<file path="config.mk">
export PLATFORM = ihp-sg13g2
export DESIGN_NAME = sad_min_search
export DESIGN_NICKNAME = d
export VERILOG_FILES = /design/src/rtl/sad_min_search.sv
export SDC_FILE = /design/constraint.sdc
export NUM_CORES = 1
export LEC_CHECK = 0
export BUFFER_PORTS_ARGS = -buffer_cell sg13g2_buf_2
export CAP_MARGIN = 10
export CORE_MARGIN = 22
export CORE_UTILIZATION = 35
export CTS_CLUSTER_DIAMETER = 40
export DETAILED_ROUTE_END_ITERATION = 8
export GPL_ROUTABILITY_DRIVEN = 0
export GPL_TIMING_DRIVEN = 0
export PLACE_DENSITY = 0.62
export SLEW_MARGIN = 20
export SYNTH_ARGS = -nofsm -noshare
export SYNTH_HDL_FRONTEND = slang
export SYNTH_SLANG_ARGS = --single-unit
</file>
<file path="constraint.sdc">
create_clock -name clk -period 2.14 [get_ports clk]
set_input_delay 0.428 -clock clk [delete_from_list [all_inputs] [get_ports clk]]
set_output_delay 0.428 -clock clk [all_outputs]
set_load 0.005 [all_outputs]
</file>
<file path="src/rtl/sad_min_search.sv">
// Best-candidate tracker for integer motion estimation: keeps the per-partition
// running minimum SAD and the index of the candidate that produced it.
module sad_min_search #(
  parameter int NUM_CH   = 4,
  parameter int SAD_W    = 16,
  parameter int NUM_CAND = 1024,
  localparam int IDX_W   = $clog2(NUM_CAND)
) (
  input  logic                    clk,
  input  logic                    rst_n,
  input  logic                    start,
  input  logic                    sad_valid,
  input  logic [NUM_CH*SAD_W-1:0] sad_in,
  output logic                    busy,
  output logic                    done,
  output logic [NUM_CH*SAD_W-1:0] min_sad,
  output logic [NUM_CH*IDX_W-1:0] min_idx
);

  typedef enum logic [1:0] {
    ST_IDLE   = 2'd0,
    ST_SEARCH = 2'd1,
    ST_DONE   = 2'd2
  } state_t;

  state_t                         state_q, state_d;
  logic [IDX_W-1:0]               cnt_q, cnt_d;
  logic                           first_q, first_d;
  logic [NUM_CH-1:0][SAD_W-1:0]   min_sad_q, min_sad_d;
  logic [NUM_CH-1:0][IDX_W-1:0]   min_idx_q, min_idx_d;
  logic                           busy_q, busy_d;
  logic                           done_q, done_d;

  // Next-state, counter and per-lane minimum update
  always_comb begin
    state_d   = state_q;
    cnt_d     = cnt_q;
    first_d   = first_q;
    min_sad_d = min_sad_q;
    min_idx_d = min_idx_q;

    case (state_q)
      ST_IDLE: begin
        if (start) begin
          cnt_d   = {IDX_W{1'b0}};
          first_d = 1'b1;
          state_d = ST_SEARCH;
        end else begin
          state_d = ST_IDLE;
        end
      end
      ST_SEARCH: begin
        // start wins over a coincident sample: the window restarts and the sample is dropped
        if (start) begin
          cnt_d   = {IDX_W{1'b0}};
          first_d = 1'b1;
          state_d = ST_SEARCH;
        end else if (sad_valid) begin
          first_d = 1'b0;
          cnt_d   = cnt_q + IDX_W'(1);
          for (int c = 0; c < NUM_CH; c++) begin
            if (first_q || (sad_in[c*SAD_W +: SAD_W] < min_sad_q[c])) begin
              min_sad_d[c] = sad_in[c*SAD_W +: SAD_W];
              min_idx_d[c] = first_q ? {IDX_W{1'b0}} : cnt_q;
            end else begin
              min_sad_d[c] = min_sad_q[c];
              min_idx_d[c] = min_idx_q[c];
            end
          end
          if (cnt_q == IDX_W'(NUM_CAND - 1)) begin
            state_d = ST_DONE;
          end else begin
            state_d = ST_SEARCH;
          end
        end else begin
          state_d = ST_SEARCH;
        end
      end
      ST_DONE: begin
        state_d = ST_IDLE;
      end
      default: begin
        state_d = ST_IDLE;
      end
    endcase

    busy_d = (state_d == ST_SEARCH);
    done_d = (state_d == ST_DONE);
  end

  // State and result registers
  always_ff @(posedge clk or negedge rst_n) begin
    if (!rst_n) begin
      state_q   <= ST_IDLE;
      cnt_q     <= {IDX_W{1'b0}};
      first_q   <= 1'b0;
      min_sad_q <= {NUM_CH{{SAD_W{1'b1}}}};
      min_idx_q <= {NUM_CH{{IDX_W{1'b0}}}};
      busy_q    <= 1'b0;
      done_q    <= 1'b0;
    end else begin
      state_q   <= state_d;
      cnt_q     <= cnt_d;
      first_q   <= first_d;
      min_sad_q <= min_sad_d;
      min_idx_q <= min_idx_d;
      busy_q    <= busy_d;
      done_q    <= done_d;
    end
  end

  assign busy    = busy_q;
  assign done    = done_q;
  assign min_sad = min_sad_q;
  assign min_idx = min_idx_q;

endmodule

</file>
**Word-level counts from Yosys, hierarchy flattened**

Index checks and enable logic that the tools add are counted.

- Reduce and logical (&&, ||, !) cells: 11
- Add/subtract/negate cells: 1
- Order comparisons: 4
- Muxes and demuxes: 14
- Bitwise gates (word level): 1
- Eq/ne operators: 6

Operators with widths:

| cell | number |
|---|---|
| less-than comparator 16 bit | 4 |
| 2-to-1 mux 10 bit | 4 |
| case mux 10 bit (2 select lines) | 1 |
| AND reduction 4 bit | 4 |
| adder 10 x 1 -> 10 bit, second input constant | 1 |
| equality test 10 bit, second input constant | 1 |
| 2-to-1 mux 2 bit | 3 |
| equality test 2 x 1 -> 1 bit, second input constant | 2 |
| logical OR 1 bit | 4 |
| 2-to-1 mux 1 bit | 4 |
| case mux 2 bit (2 select lines) | 1 |
| inequality test 3 bit, second input constant | 1 |
| AND reduction 3 bit | 1 |
| equality test 2 bit, second input constant | 1 |
| zero test 2 bit | 1 |
| inequality test 2 bit, second input constant | 1 |
| case mux 1 bit (2 select lines) | 1 |
| nonzero test 2 bit | 1 |
| inverter 1 bit | 1 |

- Register bits: 119
- Output and inout port bits: 106
- Word-level logic and storage cells: 50
- Bits of input ports: 68

**Logic depth before layout (Yosys ltp)**

Gate-level depths: netlist (run 1).

- Depth in word-level cells: 6
- Mapped depth: 10
- Depth with buffers taken out: 7

**Worst setup path before layout (run 1)**

OpenSTA, ideal clock, no wires.

- Path type: input-to-reg
- Start: in sad_in[46]
- End: reg min_sad_q, in the netlist min_sad[43]
- Buffers on the path: 3
- Data required time: 2.018 ns
- Library setup time: 0.122 ns
- Data arrival time: 1.479 ns
- Stages: 10
- Setup slack: 0.539 ns
- Cell sequence: xnor2_1 nor4_2 nand3_1 a221oi_1 a221oi_1 buf_2 o21ai_1 buf_8 buf_16 mux2_1

- Longest elaborated chain between the ends: 3

RTL lines:

| item | RTL line | text |
|---|---|---|
| start, declared | 13 | `input logic [NUM_CH*SAD_W-1:0] sad_in,` |
| less-than comparator 16 bit | 62 | `if (first_q \|\| (sad_in[c*SAD_W +: SAD_W] < min_sad_q[c])) begin` |
| logical OR 1 bit | 62 |  |
| AND reduction 4 bit (no source line) | - |  |
| end signal, assigned | 97 | `min_sad_q <= {NUM_CH{{SAD_W{1'b1}}}};` |
| end signal, assigned | 105 | `min_sad_q <= min_sad_d;` |
| end, declared | 29 | `logic [NUM_CH-1:0][SAD_W-1:0] min_sad_q, min_sad_d;` |

Every way passes these cells.
A chain may end at the register's enable or synchronous reset.

**Worst setup path after layout (run 1)**

- Start: reg min_sad_q, in the netlist min_sad[2]
- End: reg min_sad_q, in the netlist min_sad[14]

- Longest elaborated chain between the ends: 3

RTL lines:

| item | RTL line |
|---|---|
| less-than comparator 16 bit | 62 |
| logical OR 1 bit | 62 |
| AND reduction 4 bit (no source line) | - |

Every way passes these cells.

==> parameters.txt, run 1 <==
Parameter                              Value

Global routing
  GRT Total Usage ... under 10%
  Maximum number of pins on one net before global-route repair ... 17
  Global-route congestion overflow total ... 0
  Wire length of the first global-routing pass ... 42,830 um
  Antenna violations before repair ... 0
  Vias in the first global route ... 6,060

Synthesis
  Post-synth top flop ... dfrbpq_1
  Sequential share of the synthesized area ... 48.97%
  Count of cell types in the netlist ... 30
  Mean Syn Cell Area ... around 16 um2
  Net count after synthesis ... 822
  Netlist area before placement ... ~12,000 um2
  Synth Register Bits ... 117
  Warnings, synthesis ... 1
  Syn Inst Count ... ~750

Critical path
  Startpoint of the most critical register-to-register path ... min_sad[2]
  WP buf/inv ... 3
  Setup slack of the most critical reg-to-reg path ... around 0.28 ns
  Slowest CP cell ... nor4_1
  Worst Setup SP ... min_sad[2]
  Kind of critical path ... flop to flop
  End point of the critical path ... min_sad[14]
  Capturing point of the worst reg2reg path ... min_sad[14]
  Critical path launch point type ... flop
  Worst Setup End Kind ... flop
  CP max stage delay ... ~0.24 ns
  Logic depth of the worst path, buffers included ... 10
  Required time reported for the critical path endpoint ... roughly 2.4 ns
  FF-to-FF path depth ... 10
  Worst path most repeated cell ... a21oi_1
  Top fanout value on the critical path ... 8
  Arrival time at the worst endpoint ... 2.11 ns
  Cell family with the largest share of critical-path delay ... compound AO/OA/AOI/OAI gates
  Cell breakdown of the critical path ... nand2_1 > a21oi_1 > a21oi_1 > nor4_1 > a221oi_1 > o21ai_1 > buf_4 > buf_8 > buf_1 > mux2_1

Clock network
  Htree depth ... 5
  CTS tree ... done
  Clock buffer depth ... 3
  Clock transition at the registers of the reported paths ... about 0.030 ns
  Post-cts gate resize count ... 0
  CTS hold repair buffers ... 0
  CTS Root Buffer Type ... buf_8
  Clk Latency, worst-skew pair ... 0.37 ns
  Number of buffers inserted during clock tree synthesis ... 49
  Clock sink count ... about 120
  Post-CTS Setup Repair Bufs ... 0

Placement
  Post-detail-place hpwl ... about 22,000 um
  Count of buffers inserted at the top-level ports ... roughly 170
  Cell area after placement ... approximately 14,000 um2

Drt
  Remaining design rule violation count ... 0
  Total routed wirelength ... between 20,000 and 30,000 um
  First DRT Iteration DRCs ... 202
  Overall via count from detail_route ... roughly 5,700
  Metal2 Wirelength ... approximately 15,000 um
  Total iterations of the first detailed-routing run ... 4
  Uppermost metal layer occupied by signal nets ... Metal4
  Number of nets with antenna violations after detailed routing ... 0
  Wire length on Metal3 ... 12,620 um
  Detailed-route vias per instance ... 5.560
  Metal4 wirelength from detailed routing ... roughly 650 um
  Routed WL per cell ... between 20 and 30 um

Die
  Core footprint ... between 30,000 and 40,000 um2
  Die X ... roughly 230 um
  Die Y ... between 200 and 250 um
  Initial Util ... a little over a third
  I/O pin total ... around 170
  # Taps ... 0
  Number of rows created at floorplan ... 48
  Total Die Area ... 51,480 um2

Pwr
  Proportion of power drawn by combinational gates ... a little over an eighth
  Static Leak ... about 1200 nW
  Sequential group share of total power ... between 40% and 50%
  Final total power ... between 0.007 and 0.008 W
  Switching power total ... 0.001553 W
  Worst vdd rail ir drop ... 14.40 mV
  Power per cell area ... ~500 nW/um2
  Relative contribution of the clock network to total power ... 41.1%
  Power Internal ... just over 0.006 W
  Switching portion of total power ... about a fifth

STA
  Min Clock Period, post-route ... 1.862 ns
  Pins over their fanout limit ... 1
  Final clock skew ... approximately 0.013 ns
  Worst slew margin ... between 80% and 90%
  Peak Freq ... between 500 and 600 MHz
  Number of slew-limit violations in the final report ... 0
  Worst slew pin tran ... 0.3145 ns
  Setup violation total in the final timing report ... 0
  Final total negative setup slack ... 0 ns
  Hold violation count in the final report ... 0
  Share of the clock period used by the worst path ... between 80 and 90%
  Final worst hold slack ... about 0.21 ns
  Unrepaired setup endpoints after global routing ... false

Min path
  Path class of the lowest-slack min-delay path ... input port to flop

Cells and area
  Area growth from synthesis to layout ... 29.42%
  Most common library cell in the layout ignoring fill and taps ... buf_2
  Fraction of final layout cells sized beyond drive strength 1 ... 23.11%
  Non-Filler Cell Area, Final ... 15,150 um2
  Antenna Diode Count ... 0
  Fin nets ... between 1,000 and 1,500
  Highest-count cells in the layout ignoring fill and taps ... 179 x buf_2, 153 x inv_1, 117 x dfrbpq_1

Status
  Violations in the final reports ... max-fanout violations
  Outcome ... complete, but fails checks

Job
  Maxcap violations ... 0
-- cells by family (layout without fill, tap and decap cells) --
group,Yosys count,in the layout,share of synthesized area (%)
AO/OA/AOI/OAI,142,142,12.28
XOR/XNOR,28,28,3.472
buffers and inverters,180,456,9.936
flip-flops,117,117,48.97
multiplexers,57,57,8.836
AND/OR/NAND/NOR,230,230,16.51
-- stage by stage --
stage / util [%] / instances / worst slack, ns
6_report: 45.78 / 1030 / 0.2776
5_1_grt: 45.78 / 1030 / 0.0007376
4_1_cts: 45.78 / 1030 / 0.2051
3_5_place_dp: 41.05 / 970 / -0.08464
3_3_place_gp: 40.09 / 926 / -0.09283
2_1_floorplan: - / 754 / 0.5388
-- sequential cells by signal (all words and copies together) (netlist names) --
name,flops
min_sad,64
min_idx,40
cnt_q,10
done,1
first_q,1
state_q,1
-- Yosys cell counts (14+ instances only) --
master    instances  area, um2
nand2_1          88      638.7
buf_1            25      181.4
nand3_1          22      199.6
mux2_1           57       1034
dfrbpq_1        117       5732
nor2_1           49      355.6
inv_1           142      772.9
nor2b_1          14      127.0
a21oi_1          21      190.5
a22oi_1          42      455.6
xnor2_1          25      362.9
o21ai_1          64      580.6
nand4_1          14      152.4
-- worst min-delay path by stage --
stage / to / start / depth (start not counted)
after detailed placement: min_sad[51] / min_sad[51] / 2
after CTS: min_sad[51] / sad_in[51] / 2
after global routing: min_sad[61] / sad_in[61] / 2
after global placement: min_sad[51] / min_sad[51] / 2
after floorplan: min_sad[51] / min_sad[51] / 2
final: min_sad[51] / sad_in[51] / 2
-- power groups by stage --
stage | clock network (W) | logic, W | registers (W)
3_3_place_gp | 0 | 0.000999 | 0.00346
3_5_place_dp | 0 | 0.00104 | 0.00346
4_1_cts | 0.00315 | 0.00105 | 0.00344
5_1_grt | 0.00328 | 0.00116 | 0.00347
2_1_floorplan | 0 | 0.000596 | 0.00342
6_report | 0.00312 | 0.00103 | 0.00344
-- final cells by class --
class | instances | area, um2
Timing Repair Buffer | 216 | 1880
Fill cell | 1992 | 17940
Clock inverter | 11 | 59.88
Multi-Input combinational cell | 457 | 4812
Inverter | 142 | 772.9
Buffer | 38 | 390.1
Clock buffer | 49 | 1504
Sequential cell | 117 | 5732
-- layer usage --
layer | up-vias | GRT usage (%)
Metal3 | 70 | 11.83
Metal2 | 2552 | 18.55
Metal1 | 3105 | -
Metal5 | - | 0
Metal4 | 0 | 0
(Power assumes the default switching activity.)
==> run 2: changes to the inputs <==
--- a/config.mk
+++ b/config.mk
@@ -5,15 +5,15 @@
 export SDC_FILE = /design/constraint.sdc
 export NUM_CORES = 1
 export LEC_CHECK = 0
-export BUFFER_PORTS_ARGS = -buffer_cell sg13g2_buf_2
 export CAP_MARGIN = 10
 export CORE_MARGIN = 22
 export CORE_UTILIZATION = 35
 export CTS_CLUSTER_DIAMETER = 40
 export DETAILED_ROUTE_END_ITERATION = 8
+export DONT_BUFFER_PORTS = 1
 export GPL_ROUTABILITY_DRIVEN = 0
 export GPL_TIMING_DRIVEN = 0
-export PLACE_DENSITY = 0.62
+export PLACE_DENSITY = 0.56
 export SLEW_MARGIN = 20
 export SYNTH_ARGS = -nofsm -noshare
 export SYNTH_HDL_FRONTEND = slang
==> run 2 against run 1 <==
- the flow still finishes with violations (max-fanout violations)
- global-route usage fell by 0.48 points
- die area did not move
- total power fell by 3.4%
- sequential cell count did not move
- first-iteration DRC count fell by 9.9%
- clock skew fell by 0.0073 ns
- setup slack got worse by 0.015 ns
- critical path depth rose by 1
- final cell count fell by 19%
==> parameters.txt, run 2 (synthesis gave the netlist of run 1 again) <==
Parameter                              Value

Min path
  Path class of the lowest-slack min-delay path ... input port to flop

Clock network
  Post-cts gate resize count ... 0
  CTS hold repair buffers ... 0
  Number of buffers inserted during clock tree synthesis ... 49
  Post-CTS Setup Repair Bufs ... 0
  Clk Latency, worst-skew pair ... 0.37 ns
  Clock transition at the registers of the reported paths ... 0.02 ns
  Htree depth ... 5
  CTS Root Buffer Type ... buf_8
  Clock buffer depth ... 3
  Clock sink count ... between 100 and 150
  CTS tree ... done

Pwr
  Sequential group share of total power ... between 40% and 50%
  Switching power total ... around 0.0014 W
  Final total power ... around 0.0073 W
  Relative contribution of the clock network to total power ... 42.5%
  Proportion of power drawn by combinational gates ... between 10% and 20%
  Static Leak ... about 1300 nW
  Worst vdd rail ir drop ... approximately 7.5 mV
  Switching portion of total power ... between 10% and 20%
  Power Internal ... 0.005874 W
  Power per cell area ... around 540 nW/um2

Placement
  Post-place setup slack ... -0.02725 ns
  Count of buffers inserted at the top-level ports ... 0
  Post-detail-place hpwl ... roughly 20,000 um

Global routing
  Global-route congestion overflow total ... 0
  Wire length of the first global-routing pass ... roughly 40,000 um
  Antenna violations before repair ... 0
  GRT Total Usage ... under 10%
  Maximum number of pins on one net before global-route repair ... around 120
  Vias in the first global route ... 5,365

Status
  Violations in the final reports ... max-fanout violations
  Outcome ... complete, but fails checks

STA
  Worst slew pin tran ... around 0.31 ns
  Number of slew-limit violations in the final report ... 0
  Final worst hold slack ... around 0.13 ns
  Share of the clock period used by the worst path ... around 88%
  Unrepaired setup endpoints after global routing ... false
  Worst slew margin ... roughly 90%
  PnR worst setup slack ... 0.2629 ns
  Hold violation count in the final report ... 0
  Peak Freq ... between 500 and 600 MHz
  Pins over their fanout limit ... 1
  Setup violation total in the final timing report ... 0
  Final clock skew ... between 0.005 and 0.006 ns
  Min Clock Period, post-route ... roughly 1.9 ns

Drt
  First DRT Iteration DRCs ... around 180
  Routed WL per cell ... about 32 um
  Total iterations of the first detailed-routing run ... 4
  Total routed wirelength ... roughly 27,000 um
  Metal2 Wirelength ... 13,920 um
  Metal4 wirelength from detailed routing ... ~400 um
  Wire length on Metal3 ... 12,400 um
  Number of nets with antenna violations after detailed routing ... 0
  Detailed-route vias per instance ... about 6.1
  Remaining design rule violation count ... 0
  Overall via count from detail_route ... between 5,000 and 6,000

Die
  Number of rows created at floorplan ... 48
  Die X ... roughly 230 um
  Initial Util ... 35.37%
  Core footprint ... roughly 33,000 um2
  I/O pin total ... 174
  # Taps ... 0
  Die Y ... 226.9 um
  Total Die Area ... about 50,000 um2

Cells and area
  Fillers ... 2,045
  Fin nets ... roughly 900
  Fin util ... 40.66%
  Highest-count cells in the layout ignoring fill and taps ... 153 x inv_1, 117 x dfrbpq_1, 88 x nand2_1
  Fraction of final layout cells sized beyond drive strength 1 ... ~8%
  Area growth from synthesis to layout ... 14.94%
  Most common library cell in the layout ignoring fill and taps ... inv_1
  Antenna Diode Count ... 0
  Flip-flop count of the largest register, all copies and words added ... 64

Critical path
  Worst Setup End Kind ... flop
  CP max stage delay ... approximately 0.23 ns
  Arrival time at the worst endpoint ... roughly 2.1 ns
  Top fanout value on the critical path ... 8
  Cell breakdown of the critical path ... xnor2_1 > nor4_2 > nand3_1 > a221oi_1 > a221oi_1 > buf_2 > o21ai_1 > buf_8 > buf_16 > buf_1 > mux2_1
  Required time reported for the critical path endpoint ... around 2.4 ns
  Slowest CP cell ... nor4_2
  Worst path most repeated cell ... a221oi_1
  Critical path launch point type ... flop
  WP buf/inv ... 4
  Cell family with the largest share of critical-path delay ... buffers and inverters
  Kind of critical path ... flop to flop

Job
  Maxcap violations ... 0
[run 2: changes by cell type in the layout (fill, tap and decap cells not counted), sizes merged]
cell | before | now
buf | 303 | 111
[run 2: final timing paths]
check,start,slack [ns],depth (start not counted),end
min reg2reg,min_sad[51],0.29,2,min_sad[51]
max reg2reg,min_sad[46],0.26,11,min_sad[39]
max in group asynchronous,rst_n,1.87,0,min_sad[36]
max,min_sad[46],0.26,11,min_sad[39]
min,sad_in[63],0.13,1,min_sad[63]
min in group asynchronous,rst_n,0.17,0,min_sad[24]
[run 2: metal layers]
| metal | global-route usage, % | part of all wire, % | vias to the layer above |
|---|---|---|---|
| Metal1 | - | - | 2722 |
| Metal2 | 16.87 | 52 | 2381 |
| Metal3 | 11.45 | 46 | 48 |
| Metal5 | 0 | 0 | - |
| Metal4 | 0 | 1.5 | 0 |
[run 2: final cells by class]
class	instances	area (um2)	share of cell area, %
Buffer	38	390.1	2.899
Clock buffer	49	1504	11.18
Clock inverter	11	59.88	0.4450
Inverter	142	772.9	5.744
Multi-Input combinational cell	457	4823	35.84
Sequential cell	117	5732	42.60
Timing Repair Buffer	24	174.2	1.294
[run 2: power groups by stage]
stage | clock network, W | logic (W) | registers (W)
after floorplan | 0 | 0.000596 | 0.00342
after global placement | 0 | 0.000747 | 0.00347
after detailed placement | 0 | 0.000774 | 0.00347
after CTS | 0.00316 | 0.000775 | 0.00345
after global routing | 0.00328 | 0.000863 | 0.00348
final | 0.00311 | 0.000761 | 0.00345
[run 2: per-stage QoR]
step / TNS [ns] / instances / instance area (um2)
after global routing: 0 / 838 / 13460
after global placement: 0 / 754 / 11710
final: 0 / 838 / 13460
after detailed placement: -0.1758 / 778 / 11880
after floorplan: 0 / 754 / 11710
after CTS: 0 / 838 / 13440
==> run 3: changes to the inputs <==
--- a/config.mk
+++ b/config.mk
@@ -5,6 +5,7 @@
 export SDC_FILE = /design/constraint.sdc
 export NUM_CORES = 1
 export LEC_CHECK = 0
+export ABC_AREA = 1
 export CAP_MARGIN = 10
 export CORE_MARGIN = 22
 export CORE_UTILIZATION = 35
==> run 3 against run 2 <==
- the run still ends with max-fanout violations unresolved
- via count increased by 9.3%
- highest routed layer unchanged
- sequential cell count is the same
- largest cell class unchanged
- clock power is essentially flat
- sequential share of layout area fell by 3.6 points
- clock skew increased by 0.00080 ns
- die area up 7.9%
- wire length grew 10%
- largest power group unchanged
==> parameters.txt, run 3 <==
Parameter                              Value

STA
  Worst slew margin ... between 80% and 90%
  Unrepaired setup endpoints after global routing ... false
  Number of slew-limit violations in the final report ... 0
  PnR worst setup slack ... between 0.2 and 0.25 ns
  Worst slew pin tran ... 0.3710 ns
  Final clock skew ... around 0.0064 ns
  Final total negative setup slack ... 0 ns
  Share of the clock period used by the worst path ... roughly 90%
  Min Clock Period, post-route ... roughly 1.9 ns
  Hold violation count in the final report ... 0
  Peak Freq ... 521.7 MHz
  Setup violation total in the final timing report ... 0
  Pins over their fanout limit ... 1

Global routing
  Wire length of the first global-routing pass ... approximately 44,000 um
  Antenna violations before repair ... 0
  Global-route congestion overflow total ... 0
  Maximum number of pins on one net before global-route repair ... ~120
  GRT Total Usage ... 7.166%
  Vias in the first global route ... roughly 6,000

Clock network
  Clock sink count ... roughly 120
  CTS Root Buffer Type ... buf_8
  Clock buffer depth ... 3
  Clk Latency, worst-skew pair ... 0.37 ns
  CTS tree ... done
  Number of buffers inserted during clock tree synthesis ... 49
  Clock transition at the registers of the reported paths ... ~0.03 ns
  Post-CTS Setup Repair Bufs ... 0
  Htree depth ... 5

Die
  Number of rows created at floorplan ... 50
  Total Die Area ... between 50,000 and 60,000 um2
  Die Y ... about 240 um
  I/O pin total ... around 170
  Initial Util ... 35.54%
  # Taps ... 0
  Die X ... about 240 um
  Core footprint ... 36,200 um2

Synthesis
  Library cell with the highest instance count after synthesis ... nand2_2
  Count of cell types in the netlist ... 30
  Synth Register Bits ... 117
  Net count after synthesis ... 959
  Mean Syn Cell Area ... about 14 um2
  Most frequent cells after synthesis ... 184 x nand2_2, 138 x inv_1, 124 x nand2_1, 117 x dfrbpq_1, 106 x nand3_1
  Netlist area before placement ... between 10,000 and 15,000 um2
  Dominant cell type by area after synthesis ... dfrbpq_1
  Sequential share of the synthesized area ... ~45%
  Synth top area cells ... dfrbpq_1 45%, nand2_2 16%, nand3_1 7.5%
  Warnings, synthesis ... 1
  Syn Inst Count ... between 800 and 900
  Post-synth top flop ... dfrbpq_1
  Portion of synthesized cell area occupied by the leading cell type ... ~45%

Placement
  Post-place setup slack ... -0.2386 ns
  Inst Count DP ... ~900
  Post-detail-place hpwl ... approximately 23,000 um
  Count of buffers inserted at the top-level ports ... 0

Drt
  Total iterations of the first detailed-routing run ... 4
  First DRT Iteration DRCs ... 251
  Metal4 wirelength from detailed routing ... 395 um
  Number of nets with antenna violations after detailed routing ... 0
  Overall via count from detail_route ... 5,630
  Wire length on Metal3 ... about 13,000 um
  Metal2 Wirelength ... 16,060 um
  Routed WL per cell ... 29.95 um
  Detailed-route vias per instance ... 5.716
  Total routed wirelength ... approximately 29,000 um
  Remaining design rule violation count ... 0

Critical path
  Required time reported for the critical path endpoint ... 2.39 ns
  Critical path launch point type ... flop
  Kind of critical path ... flop to flop
  Setup slack of the most critical reg-to-reg path ... 0.22 ns
  Worst Setup End Kind ... flop
  Arrival time at the worst endpoint ... 2.17 ns
  Top fanout value on the critical path ... 8

Pwr
  Power per cell area ... about 540 nW/um2
  Final total power ... 0.007933 W
  Worst vdd rail ir drop ... 25.25 mV
  Static Leak ... approximately 1400 nW

Status
  Outcome ... complete, but fails checks
  Violations in the final reports ... max-fanout violations

Cells and area
  Fin nets ... roughly 1,000
  Count of non-filler cells in the finished layout ... between 900 and 1,000
  Highest-count cells in the layout ignoring fill and taps ... 184 x nand2_2, 149 x inv_1, 124 x nand2_1
  Fin util ... slightly above 40%
  Most common library cell in the layout ignoring fill and taps ... nand2_2
  Area growth from synthesis to layout ... 14.10%
  Flip-flop count of the largest register, all copies and words added ... 64
  Antenna Diode Count ... 0
  Fraction of final layout cells sized beyond drive strength 1 ... a little under a third
  Fillers ... roughly 2,300

Job
  Maxcap violations ... 0

Min path
  Path class of the lowest-slack min-delay path ... input port to async pin
[run 3: changes by cell type after synthesis, moves of 18 or more]
cell     delta
o21ai_1    -36
nand2_1    +36
nand2_2   +184
inv_2      +19
mux2_1     -57
xnor2_1    -23
buf_1      -18
nand3_1    +84
a22oi_1    -31
[run 3: final timing paths]
check	start	to	cells after the start
worst max-delay path	state_q[0]	min_idx[18]	12
worst min-delay path	rst_n	min_sad[25]	0
worst max register to register	state_q[0]	min_idx[18]	12
worst min register to register	min_sad[56]	min_sad[56]	2
max in group asynchronous	rst_n	min_sad[2]	0
min in group clk	sad_in[49]	min_sad[49]	2
[run 3: stage by stage]
stage / area [um2] / hold WS (ns)
floorplan: 12870 / 0.2597
global placement: 12870 / 0.2764
detailed placement: 13110 / 0.2778
CTS: 14680 / 0.1644
global route: 14680 / 0.1539
finish: 14680 / 0.1783
[run 3: kinds of logic after synthesis]
family,after synthesis,share of synthesized area [%]
DFF,117,44.55
xor gates and xnor gates,4,0.4513
and+or+nand+nor,517,37.81
AOI/OAI and AO/OA,55,4.115
buffers and inverters,198,13.07
[run 3: layout make-up]
| cell class | instances | area (um2) | area share (%) |
|---|---|---|---|
| Timing Repair Buffer | 34 | 250.4 | 1.706 |
| Buffer | 37 | 749.3 | 5.104 |
| Multi-Input combinational cell | 576 | 5452 | 37.14 |
| Clock buffer | 49 | 1504 | 10.25 |
| Sequential cell | 117 | 5732 | 39.04 |
| Inverter | 161 | 932.6 | 6.353 |
| Clock inverter | 11 | 59.88 | 0.4079 |
[run 3: per-layer routing]
layer | GRT usage [%] | vias up | share of wire (%)
Metal4 | 0 | 0 | 1.3
Metal2 | 17.88 | 2548 | 54
Metal3 | 11.49 | 56 | 44
Metal1 | - | 3026 | -
Metal5 | 0 | - | 0
[run 3: critical path, cell delays in order, from the launching register on]
cell      delay [ns]
dfrbpq_1        0.23
inv_2           0.05
nor3_1          0.16
inv_1           0.06
nor2_1          0.10
buf_8           0.11
buf_2           0.19
buf_4           0.16
buf_1           0.21
buf_2           0.15
buf_1           0.18
nand3_1         0.15
nand2_2         0.05
[run 3: what timing repair did]
| item | 4_1_cts | 5_1_grt |
|---|---|---|
| gates resized for setup | 1 | 1 |
| setup endpoints to repair | 9 | 6 |
| hold buffers | 0 | 0 |
[run 3: report_power, final]
| group | total, W | switching, W | internal, W |
|---|---|---|---|
| clock | 0.00312 | 0.000891 | 0.00223 |
| combinational | 0.00115 | 0.000668 | 0.000479 |
| sequential | 0.00367 | 0.000225 | 0.00344 |
| total | 0.00793 | 0.00179 | 0.00615 |
